[config.mk]
export PLATFORM = ihp-sg13g2
export DESIGN_NAME = if_id_skid_flat
export DESIGN_NICKNAME = d
export VERILOG_FILES = /design/src/rtl/if_id_skid_pkg.sv /design/src/rtl/if_id_skid_if.sv /design/src/rtl/if_id_skid_fifo.sv /design/src/rtl/if_id_skid.sv /design/src/flat_wrapper.sv
export SDC_FILE = /design/constraint.sdc
export NUM_CORES = 1
export LEC_CHECK = 0
export BUFFER_PORTS_ARGS = -buffer_cell sg13g2_buf_2
export CORE_ASPECT_RATIO = 0.75
export CORE_MARGIN = 22
export CORE_UTILIZATION = 40
export DETAILED_ROUTE_END_ITERATION = 8
export GPL_TIMING_DRIVEN = 0
export HOLD_SLACK_MARGIN = 0.06
export SKIP_CTS_REPAIR_TIMING = 1
export SYNTH_ARGS = -nofsm -noshare
export SYNTH_HDL_FRONTEND = slang
export SYNTH_SLANG_ARGS = --single-unit
[constraint.sdc]
create_clock -name clk -period 1 [get_ports clk]
set_input_delay 0.05 -clock clk [delete_from_list [all_inputs] [get_ports clk]]
set_output_delay 0.05 -clock clk [all_outputs]
set_load 0.05 [all_outputs]
[src/rtl/if_id_skid_pkg.sv]
// Shared constants and types for the fetch/decode boundary buffer.
// Decode imports the same constants so NOP and depth stay consistent.
package if_id_skid_pkg;

  localparam int          DEF_XLEN     = 32;
  localparam logic [31:0] DEF_NOP_INST = 32'h0000_0013;  // addi x0,x0,0
  localparam int          IF_ID_DEPTH  = 2;              // legal: 2 or 4

  typedef struct packed {
    logic exp_flag;
    logic inst_addr_misal;
  } fetch_flags_t;

  localparam int FLAGS_W = $bits(fetch_flags_t);

  function automatic int entry_width(input int xlen);
    return 2 * xlen + FLAGS_W;
  endfunction

  function automatic int count_width(input int depth);
    return $clog2(depth) + 1;
  endfunction

endpackage

[src/rtl/if_id_skid_if.sv]
// Stage-to-stage valid/allowin bus carrying {pc, inst, exception flags}.
// The producer side is the master; the consumer drives allowin back.
interface if_id_skid_if
  import if_id_skid_pkg::*;
#(
  parameter int XLEN = DEF_XLEN
) ();

  logic            valid;
  logic            allowin;
  logic [XLEN-1:0] pc;
  logic [XLEN-1:0] inst;
  logic            exp_flag;
  logic            inst_addr_misal;

  modport master (
    output valid,
    output pc,
    output inst,
    output exp_flag,
    output inst_addr_misal,
    input  allowin
  );

  modport slave (
    input  valid,
    input  pc,
    input  inst,
    input  exp_flag,
    input  inst_addr_misal,
    output allowin
  );

endinterface

[src/rtl/if_id_skid_fifo.sv]
// Generic circular FIFO with occupancy count, push/pop and single-cycle flush.
// Storage is not reset; only pointers and count carry valid state.
module skid_fifo
  import if_id_skid_pkg::*;
#(
  parameter  int WIDTH = 8,
  parameter  int DEPTH = 2,
  localparam int PTR_W = (DEPTH > 1) ? $clog2(DEPTH) : 1,
  localparam int CNT_W = count_width(DEPTH)
) (
  input  logic             clk,
  input  logic             rst,
  input  logic             push,
  input  logic             pop,
  input  logic             flush,
  input  logic [WIDTH-1:0] wdata,
  output logic [WIDTH-1:0] rdata,
  output logic [CNT_W-1:0] count,
  output logic             full,
  output logic             empty
);

  logic [WIDTH-1:0] mem [DEPTH];
  logic [PTR_W-1:0] rd_ptr;
  logic [PTR_W-1:0] wr_ptr;
  logic             do_push;
  logic             do_pop;

  assign full    = (count == CNT_W'(DEPTH));
  assign empty   = (count == '0);
  assign do_push = push & ~full & ~flush;
  assign do_pop  = pop & ~empty & ~flush;
  assign rdata   = mem[rd_ptr];

  always_ff @(posedge clk) begin
    if (do_push) begin
      mem[wr_ptr] <= wdata;
    end
  end

  // Depth is a power of two, so pointer overflow is the modulo wrap.
  always_ff @(posedge clk) begin
    if (rst || flush) begin
      rd_ptr <= '0;
      wr_ptr <= '0;
      count  <= '0;
    end else begin
      if (do_push) begin
        wr_ptr <= wr_ptr + 1'b1;
      end
      if (do_pop) begin
        rd_ptr <= rd_ptr + 1'b1;
      end
      case ({do_push, do_pop})
        2'b10:   count <= count + 1'b1;
        2'b01:   count <= count - 1'b1;
        default: count <= count;
      endcase
    end
  end

endmodule

[src/rtl/if_id_skid.sv]
// IF/ID boundary: buffers fetched entries in a skid FIFO, decodes flush and
// stall, and inserts a NOP toward decode whenever the buffer is empty.
module if_id_skid
  import if_id_skid_pkg::*;
#(
  parameter  int              XLEN     = DEF_XLEN,
  parameter  int              DEPTH    = IF_ID_DEPTH,
  parameter  logic [XLEN-1:0] NOP_INST = XLEN'(DEF_NOP_INST),
  localparam int              CNT_W    = count_width(DEPTH)
) (
  input  logic             clk,
  input  logic             rst,
  if_id_skid_if.slave      if_bus,
  if_id_skid_if.master     id_bus,
  input  logic             pipe_stall,
  input  logic             bj_flag,
  input  logic             jump2exp,
  input  logic             ex_is_mret_inst,
  output logic [CNT_W-1:0] occupancy
);

  localparam int ENTRY_W = entry_width(XLEN);

  logic               flush;
  logic               push;
  logic               pop;
  logic               full;
  logic               empty;
  logic [ENTRY_W-1:0] wdata;
  logic [ENTRY_W-1:0] rdata;
  logic [XLEN-1:0]    head_pc;
  logic [XLEN-1:0]    head_inst;
  fetch_flags_t       wflags;
  fetch_flags_t       rflags;

  assign flush = bj_flag | jump2exp | ex_is_mret_inst;

  // Allowin looks only at registered occupancy, so a pop on a full buffer
  // does not open the fetch side until the following cycle.
  assign if_bus.allowin = ~rst & ~full;

  assign push = if_bus.valid & if_bus.allowin & ~flush;
  assign pop  = id_bus.valid & id_bus.allowin & ~pipe_stall & ~flush;

  assign wflags.exp_flag        = if_bus.exp_flag;
  assign wflags.inst_addr_misal = if_bus.inst_addr_misal;
  assign wdata = {if_bus.pc, if_bus.inst, wflags};

  skid_fifo #(
    .WIDTH (ENTRY_W),
    .DEPTH (DEPTH)
  ) u_fifo (
    .clk   (clk),
    .rst   (rst),
    .push  (push),
    .pop   (pop),
    .flush (flush),
    .wdata (wdata),
    .rdata (rdata),
    .count (occupancy),
    .full  (full),
    .empty (empty)
  );

  assign {head_pc, head_inst, rflags} = rdata;

  // Empty slots hold stale data; mask so decode sees a clean bubble.
  assign id_bus.valid           = ~empty;
  assign id_bus.pc              = empty ? '0 : head_pc;
  assign id_bus.inst            = empty ? NOP_INST : head_inst;
  assign id_bus.exp_flag        = ~empty & rflags.exp_flag;
  assign id_bus.inst_addr_misal = ~empty & rflags.inst_addr_misal;

endmodule

[src/flat_wrapper.sv]
// flat-port wrapper written by rule: the top's interface ports become plain ports
module if_id_skid_flat import if_id_skid_pkg::*;
#(
  parameter  int              XLEN     = DEF_XLEN,
  parameter  int              DEPTH    = IF_ID_DEPTH,
  parameter  logic [XLEN-1:0] NOP_INST = XLEN'(DEF_NOP_INST),
  localparam int              CNT_W    = count_width(DEPTH)
)
  (clk, rst, pipe_stall, bj_flag, jump2exp, ex_is_mret_inst, occupancy, if_bus_valid, if_bus_pc, if_bus_inst, if_bus_exp_flag, if_bus_inst_addr_misal, if_bus_allowin, id_bus_valid, id_bus_pc, id_bus_inst, id_bus_exp_flag, id_bus_inst_addr_misal, id_bus_allowin);
  if_id_skid_if #(.XLEN(XLEN)) if_bus_i ();
  if_id_skid_if #(.XLEN(XLEN)) id_bus_i ();
  input  logic clk;
  input  logic rst;
  input  logic pipe_stall;
  input  logic bj_flag;
  input  logic jump2exp;
  input  logic ex_is_mret_inst;
  output logic [CNT_W-1:0] occupancy;
  input wire logic [$bits(if_bus_i.valid)-1:0] if_bus_valid;
  input wire logic [$bits(if_bus_i.pc)-1:0] if_bus_pc;
  input wire logic [$bits(if_bus_i.inst)-1:0] if_bus_inst;
  input wire logic [$bits(if_bus_i.exp_flag)-1:0] if_bus_exp_flag;
  input wire logic [$bits(if_bus_i.inst_addr_misal)-1:0] if_bus_inst_addr_misal;
  output wire logic [$bits(if_bus_i.allowin)-1:0] if_bus_allowin;
  output wire logic [$bits(id_bus_i.valid)-1:0] id_bus_valid;
  output wire logic [$bits(id_bus_i.pc)-1:0] id_bus_pc;
  output wire logic [$bits(id_bus_i.inst)-1:0] id_bus_inst;
  output wire logic [$bits(id_bus_i.exp_flag)-1:0] id_bus_exp_flag;
  output wire logic [$bits(id_bus_i.inst_addr_misal)-1:0] id_bus_inst_addr_misal;
  input wire logic [$bits(id_bus_i.allowin)-1:0] id_bus_allowin;
  assign if_bus_i.valid = if_bus_valid;
  assign if_bus_i.pc = if_bus_pc;
  assign if_bus_i.inst = if_bus_inst;
  assign if_bus_i.exp_flag = if_bus_exp_flag;
  assign if_bus_i.inst_addr_misal = if_bus_inst_addr_misal;
  assign if_bus_allowin = if_bus_i.allowin;
  assign id_bus_valid = id_bus_i.valid;
  assign id_bus_pc = id_bus_i.pc;
  assign id_bus_inst = id_bus_i.inst;
  assign id_bus_exp_flag = id_bus_i.exp_flag;
  assign id_bus_inst_addr_misal = id_bus_i.inst_addr_misal;
  assign id_bus_i.allowin = id_bus_allowin;
  if_id_skid #(.XLEN(XLEN), .DEPTH(DEPTH), .NOP_INST(NOP_INST)) u_core (.clk(clk), .rst(rst), .if_bus(if_bus_i), .id_bus(id_bus_i), .pipe_stall(pipe_stall), .bj_flag(bj_flag), .jump2exp(jump2exp), .ex_is_mret_inst(ex_is_mret_inst), .occupancy(occupancy));
endmodule
# After elaboration in Yosys (flattened, before gate mapping)
# Memory sizes are Yosys's and may differ from the RTL's. A register that Yosys moved wholly into a read port is not among the register bits.
# Index checks and enable logic that the tools add are counted.
dict set report classes {
  n_mux 7
  bitwise_logic 19
  n_addsub 4
  n_reduce_logical 3
  div 0
  eq_ne 3
  n_shift 0
  multipliers 0
  magnitude_cmp 0
}
# op count
set ops {}
lappend ops {{$mux W32} 2}
lappend ops {{$and A1 B1 Y1} 12}
lappend ops {{$not A1 Y1} 5}
lappend ops {{$eq A2 B2 Y1 const B} 2}
lappend ops {{$mux W1} 4}
lappend ops {{$pmux W2 S2} 1}
lappend ops {{$add A1 B1 Y1 const B} 2}
lappend ops {{$add A2 B1 Y2 const B} 1}
lappend ops {{$eq A2 B1 Y1 const B} 1}
lappend ops {{$logic_not A2 Y1} 1}
lappend ops {{$or A1 B1 Y1} 2}
lappend ops {{$reduce_bool A2 Y1} 1}
lappend ops {{$sub A2 B1 Y2 const B} 1}
lappend ops {{$logic_or A1 B1 Y1} 1}
dict set report word_totals {
  register_bits 4
  word_cells 40
  output_inout_bits 70
  latch_bits 0
  n_memories 1
  input_bits 74
  ramBits 132
  romBits 0
}
# name words word_bits rd rd_clocked_by_memory_dff write_ports line_no
set memory_table {}
lappend memory_table {u_core.u_fifo.mem 2 66 1 1 1 if_id_skid_fifo.sv:23} ;# logic [WIDTH-1:0] mem [DEPTH];

# Logic depth before layout (Yosys ltp)
# Gate-level depths: netlist of the first run.
dict set report depth {
  depth_word 9
  mapped_depth 6
  ltp_nobuf 4
}

# Cells and area by module
# A second synthesis of the first run with hierarchy kept.
dict set report hier_totals {
  cells_unflattened 470
  area_unflattened_um2 11788.2
}
# module seq_area_each_um2 area_each_um2 cells_per_inst n_inst
set by_module_without_submodules {}
lappend by_module_without_submodules {skid_fifo 6711.5 10910.0 389 1}
lappend by_module_without_submodules {if_id_skid 0.0 878.2 81 1}

# Least setup slack after synthesis of the first run
# No wires, ideal clock.
dict set report synth_path {
  path_kind {register -> output}
  startpoint {register u_core.u_fifo.count[0]}
  endpoint {output port id_bus_inst[0]}
  stages_incl_launch_ff 4
  t_arrival_ps 1119
  path_slack_ps -169
  path_buffers 0
  required_time_ps 950
  cell_sequence {dfrbpq_1 -> nor2_1 -> inv_1 -> nand3_1}
}
dict set report synth_via {
  elab_chain_cells 2
}
# item line_no
set synth_rtl {}
lappend synth_rtl {{start: declaration} if_id_skid_fifo.sv:18} ;# output logic [CNT_W-1:0] count,
lappend synth_rtl {{start signal: assignment} if_id_skid_fifo.sv:55} ;# 2'b10: count <= count + 1'b1;
lappend synth_rtl {{start signal: assignment} if_id_skid_fifo.sv:56} ;# 2'b01: count <= count - 1'b1;
lappend synth_rtl {{start signal: assignment} if_id_skid_fifo.sv:57} ;# default: count <= count;
lappend synth_rtl {{$logic_not A2 Y1} if_id_skid_fifo.sv:30} ;# assign empty = (count == '0);
lappend synth_rtl {{$mux W32} if_id_skid.sv:70} ;# assign id_bus.inst = empty ? NOP_INST : head_inst;
lappend synth_rtl {{end: declaration} flat_wrapper.sv:27} ;# output wire logic [$bits(id_bus_i.inst)-1:0] id_bus_inst;
# No other way between the ends.

==> results.yml, run 1 <==
status:
  status: "complete, but fails checks"
  violations: "fanout limit, setup timing"
setup_path:
  crit_fanout: 8
  required_ps: 950
  cp-end-kind: "primary output"
  worst_ep_arrival_time_ps: 1210
  worst-setup-path-type: "reg2out"
  startpoint_type: "flip-flop"
layout:
  final_cell_area_um2: 20300
  nets: 1068
  regArea_um2: 6720
  multiInputGateArea_um2: 4800
  utilization_pct: 69.3
  layout-drive-gt1-share_pct: 36.8
  fillers: 1226
  layout-area-overhead-vs-synth_pct: 71.8
  diodes: 0
sta:
  final_hold_viol_count: 0
  fin_skew_ps: 6.67
  fanout_violations: 1
  finalSetupViolCount: 171
  fin_ws_ps: -264
  rsz0062_at_grt: "true"
  post-route-min-period_ps: 1260
  max_slew_margin_pct: 92.6
  slew_violations: 0
  fin_crit_sh_pct: 126
  max_freq_ghz: 0.791
  timing.hold.ws_ps: 184
  worstMarginPinSlew_ps: 186
drt:
  vias: 5060
  drt-metal2-wl_um: 16000
  drtPass1Iterations: 4
  drc: 0
  routed_wl_um: 28500
  viasPerCell: 5.05
  dr_wl_metal3_um: 12000
  dr.first_iter.drc_count: 150
  detail-route-antenna-nets: 0
  wl_metal4_um: 486
  wl_per_cell_um: 28.4
logic_synthesis:
  syn_area_per_cell_um2: 22.0
  ys_types: 22
  syn-cell-area_um2: 11800
  synthCells: 536
  ys_seq_area_share_pct: 56.9
  yosysWarnings: 1
  synth_top_cell_area_share_pct: 56.9
  yosys.area.top_type: "dfrbpq_1"
  synth_area_leaders: "dfrbpq_1 (57%), mux2_1 (20%), nand2b_1 (5.4%)"
  ys_ff_latch: 137
placed_design:
  dp_hpwl_um: 19800
  post-place-ws_ps: -809
  port_buffers: 143
  gp_congestion: 0.530
  placed_area_um2: 14300
clock_tree:
  clock-root-buffer: "buf_8"
  clock_latency_ps: 370
  clkSinkCount: 137
  cts_max_path_buffers: 3
  cts_inserted_buffers: 49
  clk_pin_slew_worst_paths_ps: 30
  cts_htree_levels: 5
  cts_tree: "built"
floorplanning:
  taps: 0
  fp.coreArea_um2: 29200
  die_x_um: 242
  dieHeight_um: 193
  ios: 144
  start_util_pct: 40.4
  placementRows: 39
  die_area_um2: 46700
global_routing:
  antenna_found_initial: 0
  grt_use_total_pct: 7.26
  grt_pass1_vias: 5080
  grt_remaining_overflow: 0
  grt_pass1_wl_um: 37200
  grt_start_max_net_pins: 17
job:
  cap_violations: 0
hold_path:
  hp-class: "in2reg"
power:
  powerDensity_nw_per_um2: 820
  ir_worst_vdd_mv: 9.23
  p_leak_uw: 0.810
## cells by family (layout without fill, tap and decap cells)
family	after synthesis	in the layout	share of synthesized area (%)
other cells	1	137	0.0615
flops	137	137	56.9
mux	133	133	20.5
buf+inv	41	371	6.17
compound gates	73	73	5.69
simple gates	151	151	10.7
## per-stage QoR
step	power (µW)	TNS (ps)	instances
after global placement	9430	-8240	815
after detailed placement	9470	-79280	850
final	16600	-24030	1002
after floorplan	9170	-2090	672
after CTS	16300	-107430	909
after global routing	17100	-34980	1002
## critical path, stage by stage, from the launching register on
cell      delay, ps
dfrbpq_2        230
buf_8           100
buf_16           80
buf_8            80
buf_16           80
nand2_2          50
a21oi_2         110
buf_8           120
## worst paths after layout
kind,startpoint,to,slack (ps),cells past startpoint
hold / removal,ex_is_mret_inst,u_core.u_fifo.mem[0][41],180,6
setup / recovery,flip-flop,id_bus_pc[31],-260,7
hold reg to reg,u_core.u_fifo.mem[0][9],u_core.u_fifo.mem[0][9],310,1
setup reg to reg,u_core.u_fifo.count[0],u_core.u_fifo.mem[0][18],-110,8
## cells in the final DEF, fill, tap and decap left out, types with 2 or more instances in the layout
master / instances
a21o_1: 2
a21oi_1: 6
a21oi_2: 62
buf_1: 17
buf_16: 58
buf_2: 80
buf_4: 10
buf_8: 123
dfrbpq_1: 134
dfrbpq_2: 3
dlygate4sd3_1: 71
inv_1: 11
mux2_1: 133
nand2_1: 40
nand2_2: 26
nand2b_1: 69
nand3_1: 4
nand3b_1: 2
nand4_1: 2
nor2_2: 2
nor2b_2: 2
o21ai_1: 2
tiehi: 137
## sequential cells by signal, summed over array words and instances (netlist names), named ones only
signal / count
u_core.u_fifo.wr_ptr: 1
u_core.u_fifo.count: 2
u_core.u_fifo.rd_ptr: 1
u_core.u_fifo.mem: 132
## final cells by class
| type | instances | area share, % |
|---|---|---|
| Sequential cell | 137 | 33.1 |
| Timing Repair Buffer | 274 | 25.1 |
| Multi-Input combinational cell | 357 | 23.7 |
| Tie cell | 137 | 4.91 |
| Clock inverter | 9 | 0.242 |
| Inverter | 3 | 0.0895 |
| Clock buffer | 50 | 7.46 |
| Buffer | 35 | 5.38 |
## Yosys cell counts, drive strengths merged
cell,number
a21o,2
a21oi,68
a22oi,1
and2,1
buf,38
dfrbpq,137
inv,3
mux2,133
nand2,66
nand2b,70
nand3,4
nand3b,2
nand4,2
nor2,2
nor2b,3
nor3,1
o21ai,2
tiehi,1
## per-layer routing
| layer | GRT usage (%) | part of all wire [%] |
|---|---|---|
| Metal2 | 17.0 | 56 |
| Metal3 | 12.5 | 42 |
| Metal5 | 0 | 0 |
| Metal4 | 0.105 | 1.7 |
## report_power, final
group | switching (µW) | internal, µW | total (µW)
clock network | 1990 | 4770 | 6770
logic | 546 | 789 | 1340
registers | 230 | 8280 | 8510
total | 2770 | 13800 | 16600
Note: power is estimated with default switching activity, not from simulation.
==> run 2: changes to the inputs <==
--- a/config.mk
+++ b/config.mk
@@ -10,7 +10,6 @@
 export CORE_MARGIN = 22
 export CORE_UTILIZATION = 40
 export DETAILED_ROUTE_END_ITERATION = 8
-export GPL_TIMING_DRIVEN = 0
 export HOLD_SLACK_MARGIN = 0.06
 export SKIP_CTS_REPAIR_TIMING = 1
 export SYNTH_ARGS = -nofsm -noshare
==> run 2 against run 1 <==
Against the previous run:
- the run still ends with fanout limit, setup timing unresolved
- sequential share of layout area rose by 2.1 points
- first-iteration DRC count fell by 0.67%
- routed wire length fell by 12%
- sequential power barely moved
- non-clock buffer count fell by 4
- cell count fell by 0.30%
- utilization fell by 4.1 points
- hold slack improved by 17 ps
- critical path type unchanged
- highest routed layer unchanged
==> results.yml, run 2 (synthesis gave the netlist of run 1 again) <==
sta:
  max_freq_ghz: 0.837
  finalSetupViolCount: 81
  fanout_violations: 1
  timing.hold.ws_ps: 201
  fin_crit_sh_pct: 119
  max_slew_margin_pct: 93.2
  rsz0062_at_grt: "true"
  final_hold_viol_count: 0
  worstMarginPinSlew_ps: 171
  slew_violations: 0
  post-route-min-period_ps: 1190
  fin_skew_ps: 4.75
  fin_ws_ps: -194
clock_tree:
  cts_htree_levels: 5
  clkSinkCount: 137
  cts_inserted_buffers: 49
  cts_max_path_buffers: 3
  cts_tree: "built"
  clock_latency_ps: 360
  clk_pin_slew_worst_paths_ps: 30
  clock-root-buffer: "buf_8"
drt:
  dr.first_iter.drc_count: 149
  drt-metal2-wl_um: 13900
  drtPass1Iterations: 5
  detail-route-antenna-nets: 0
  vias: 4937
  wl_per_cell_um: 25.0
  wl_metal4_um: 124
  drc: 0
  routed_wl_um: 25000
  dr_wl_metal3_um: 11000
  viasPerCell: 4.94
status:
  violations: "fanout limit, setup timing"
  status: "complete, but fails checks"
setup_path:
  critical_path.top_delay_family: "buffers and inverters"
  cp.depth: 6
  cp_num_buf_inv: 4
  ff2ff_path_depth: 6
  cp-end-kind: "primary output"
  worst_ep_arrival_time_ps: 1140
  worst-setup-path-type: "reg2out"
  crit_fanout: 8
  critPathMaxStageDelay_ps: 190
  required_ps: 950
  crit_top_cell: "buf_8"
  startpoint_type: "flip-flop"
  cp_cell_sequence: "buf_8, buf_8, buf_4, nand2b_1, a21oi_2, buf_8"
  critPathSlowestCell: "dfrbpq_2"
power:
  ir_worst_vdd_mv: 22.1
  p_leak_uw: 0.852
  powerDensity_nw_per_um2: 868
job:
  cap_violations: 0
layout:
  reg.largest.list: "u_core.u_fifo.mem x132, u_core.u_fifo.count x2"
  diodes: 0
  final_cell_mix: "tiehi (137), buf_8 (134), dfrbpq_1 (134), mux2_1 (133), buf_2 (92)"
  layout-area-overhead-vs-synth_pct: 61.6
  largest_register: "u_core.u_fifo.mem"
  layout-drive-gt1-share_pct: 33.6
  final_common_cell: "tiehi"
  final_cell_area_um2: 19100
  utilization_pct: 65.3
  nets: 1064
  stdcell_count: 999
  largest_reg_flops: 132
global_routing:
  grt_pass1_wl_um: 34200
  grt_use_total_pct: 6.50
  grt_remaining_overflow: 0
  antenna_found_initial: 0
  grt_start_max_net_pins: 17
  grt_pass1_vias: 5083
placed_design:
  placed_area_um2: 14200
  dp.cells: 852
  gp_congestion: 0.534
  dp_hpwl_um: 17700
  post-place-ws_ps: -70.4
  port_buffers: 143
floorplanning:
  placementRows: 39
  die_area_um2: 46700
  ios: 144
  die_x_um: 242
  taps: 0
  dieHeight_um: 193
  start_util_pct: 40.4
  fp.coreArea_um2: 29200
hold_path:
  hp-class: "in2reg"
  holdPathStages: 6
[run 2: cell types whose count changed in the layout (fill, tap and decap cells not counted)]
cell | previous run | this run
a21oi_1 | 6 | 10
a21oi_2 | 62 | 58
nand2_1 | 40 | 63
inv_4 | 0 | 1
buf_8 | 123 | 134
nand2_2 | 26 | 3
buf_2 | 80 | 92
dlygate4sd3_1 | 71 | 73
buf_1 | 17 | 18
inv_2 | 1 | 0
buf_4 | 10 | 16
buf_16 | 58 | 23
[run 2: final cells by class]
type	instances	area (µm²)
clock buffer	51	1520
tie	137	994
sequential	137	6720
fill	1314	10200
clock inverter	9	49.0
multi-input combinational	357	4700
inverter	3	21.8
timing repair buffer	305	5070
[run 2: through the flow]
| step | setup TNS [ps] | total power [µW] |
|---|---|---|
| after CTS | -19400 | 16300 |
| after global routing | -16000 | 17100 |
| after global placement | -2770 | 9450 |
| final | -9940 | 16600 |
| after floorplan | -2090 | 9170 |
| after detailed placement | -3130 | 9480 |
[run 2: worst paths after layout]
path / to / from / slack (ps)
max: id_bus_inst[10] / flip-flop / -190
min: u_core.u_fifo.mem[0][27] / ex_is_mret_inst / 200
max reg2reg: u_core.u_fifo.mem[0][35] / u_core.u_fifo.count[0] / 10
min reg2reg: u_core.u_fifo.mem[1][56] / u_core.u_fifo.mem[1][56] / 310
[run 2: report_power, final]
part	total (µW)	switching (µW)	internal (µW)
clock network	6780	2000	4780
registers	8500	224	8280
logic	1270	514	755
[run 2: worst min-delay path, delay by kind of cell]
family | cells | cell delay (ps)
AND/OR/NAND/NOR | 2 | 100
buffers and inverters | 3 | 270
multiplexers | 1 | 90
[run 2: routing by layer]
metal   part of all wire, %  global-route usage [%]  up-vias
Metal1                    -                       -     2730
Metal2                   56                    14.6     2174
Metal3                   44                    11.7       33
Metal4                 0.50                       0        0
Metal5                    0                       0        -
==> run 3: changes to the inputs <==
--- a/config.mk
+++ b/config.mk
@@ -6,11 +6,14 @@
 export NUM_CORES = 1
 export LEC_CHECK = 0
 export BUFFER_PORTS_ARGS = -buffer_cell sg13g2_buf_2
+export CELL_PAD_IN_SITES_DETAIL_PLACEMENT = 1
+export CELL_PAD_IN_SITES_GLOBAL_PLACEMENT = 1
 export CORE_ASPECT_RATIO = 0.75
-export CORE_MARGIN = 22
+export CORE_MARGIN = 20
 export CORE_UTILIZATION = 40
 export DETAILED_ROUTE_END_ITERATION = 8
 export HOLD_SLACK_MARGIN = 0.06
+export PLACE_DENSITY_LB_ADDON = 0.1
 export SKIP_CTS_REPAIR_TIMING = 1
 export SYNTH_ARGS = -nofsm -noshare
 export SYNTH_HDL_FRONTEND = slang
==> run 3 against run 2 <==
Against the previous run:
- the flow still finishes with violations (fanout limit, setup timing)
- clock power is 0.7% higher
- cell count is 0.30% higher
- hold slack worse by 110 ps
- die area is 3.7% lower
- critical path type unchanged
- largest cell class unchanged
- largest power group unchanged
==> results.yml, run 3 (synthesis gave the netlist of run 1 again) <==
status:
  status: "complete, but fails checks"
  violations: "fanout limit, setup timing"
sta:
  max_slew_margin_pct: 91.8
  rsz0062_at_grt: "true"
  max_freq_ghz: 0.823
  slew_violations: 0
  worstMarginPinSlew_ps: 207
  fin_skew_ps: 7.53
  fin_crit_sh_pct: 121
  fanout_violations: 1
  final_hold_viol_count: 0
  finalSetupViolCount: 165
  post-route-min-period_ps: 1210
  tns_ps: -14200
  fin_ws_ps: -214
clock_tree:
  cts_inserted_buffers: 49
  clock_latency_ps: 370
  cts_htree_levels: 5
  cts_tree: "built"
  clk_pin_slew_worst_paths_ps: 30
  cts_max_path_buffers: 3
  clkSinkCount: 137
  clock-root-buffer: "buf_8"
global_routing:
  antenna_found_initial: 0
  grt_use_total_pct: 7.41
  grt_pass1_vias: 5393
  grt_pass1_wl_um: 38400
  grt_start_max_net_pins: 17
  grt_remaining_overflow: 0
floorplanning:
  placementRows: 38
  start_util_pct: 41.5
  taps: 0
  ios: 144
  dieHeight_um: 189
  die_area_um2: 45000
  die_x_um: 238
  fp.coreArea_um2: 28400
drt:
  vias: 5135
  dr.first_iter.drc_count: 199
  drtPass1Iterations: 4
  viasPerCell: 5.12
  detail-route-antenna-nets: 0
  routed_wl_um: 28700
  wl_per_cell_um: 28.7
  drc: 0
hold_path:
  holdPathStages: 4
  min_from: "if_bus_valid"
  hp-class: "in2reg"
layout:
  layout-drive-gt1-share_pct: 34.7
  reg.largest.list: "u_core.u_fifo.mem x132, u_core.u_fifo.count x2"
  nets: 1069
  largest_register: "u_core.u_fifo.mem"
  layout-area-overhead-vs-synth_pct: 64.6
  final_common_cell: "tiehi"
  final_cell_mix: "tiehi (137), dfrbpq_1 (134), mux2_1 (133), buf_8 (124), buf_2 (89)"
  final_cell_area_um2: 19400
  multiInputGateArea_um2: 4730
  regArea_um2: 6720
  diodes: 0
  largest_reg_flops: 132
  fillers: 1542
power:
  swShare_pct: 17.2
  power_frac_clock_pct: 41.0
  pwr-share-comb_pct: 7.9
  powerDensity_nw_per_um2: 859
  p_leak_uw: 0.689
  p_total_uw: 16700
  p_seq_share_pct: 51.1
  internal_power_uw: 13800
  p_switching_uw: 2870
  ir_worst_vdd_mv: 13.2
placed_design:
  dp_hpwl_um: 19300
  port_buffers: 143
  placed_area_um2: 14200
  gp_congestion: 0.539
setup_path:
  cp_cell_sequence: "buf_8, buf_16, buf_8, nand2b_1, nand3_1, buf_8"
  cp-end-kind: "primary output"
  critPathMaxStageDelay_ps: 210
  crit_fanout: 8
  startpoint_type: "flip-flop"
  crit_top_cell: "buf_8"
  worst_ep_arrival_time_ps: 1160
  critPathSlowestCell: "dfrbpq_2"
  ff2ff_path_depth: 6
  r2r-start: "u_core.u_fifo.count[0]"
  required_ps: 950
  worst-setup-path-type: "reg2out"
job:
  cap_violations: 0
-- run 3: changes by cell type in the layout (fill, tap and decap cells not counted), moves of 2 or more --
cell     previous run  this run
nand2_1            63        48
nand2_2             3        18
buf_16             23        35
buf_8             134       124
buf_1              18        22
buf_2              92        89
a21oi_1            10        12
a21oi_2            58        56
-- run 3: critical path, delay by kind of cell (launching register included) --
| family | cells | cell delay (ps) |
|---|---|---|
| buffers and inverters | 4 | 390 |
| and+or+nand+nor | 2 | 200 |
| DFF | 1 | 210 |
-- run 3: worst paths after layout --
kind                              end  slack [ps]
max                    id_bus_inst[0]        -210
min              u_core.u_fifo.wr_ptr         100
max reg2reg  u_core.u_fifo.mem[0][41]         -70
min reg2reg  u_core.u_fifo.mem[0][50]         320
-- run 3: power groups by stage --
stage	Sequential, µW	Clock, µW	Combinational (µW)
finish	8530	6830	1320
global route	8580	7170	1440
CTS	8520	6870	939
detailed placement	8580	0	928
global placement	8550	0	895
floorplan	8480	0	685
-- run 3: metrics by stage --
| step | std cells | hold slack (ps) | util [%] | worst slack, ps |
|---|---|---|---|---|
| floorplan | 672 | 181 | - | -16.9 |
| global placement | 850 | 251 | 49.8 | -47.8 |
| detailed placement | 852 | 252 | 49.9 | -59.2 |
| CTS | 910 | -156 | 55.4 | -412 |
| global route | 1002 | 98.0 | 68.4 | -278 |
| finish | 1002 | 95.3 | 68.4 | -214 |
-- run 3: metal layers --
layer / wire length [µm] / vias to the layer above / GRT usage [%]
Metal1: - / 2744 / -
Metal2: 17000 / 2360 / 18.2
Metal3: 11600 / 31 / 12.1
Metal4: 137 / 0 / 0
Metal5: 0 / - / 0
-- run 3: area by class of cell --
class	instances	area share [%]
Timing Repair Buffer	310	27.8
Sequential cell	137	34.6
Multi-Input combinational cell	357	24.4
Tie cell	137	5.12
Clock inverter	9	0.252
Clock buffer	49	7.74
Inverter	3	0.149
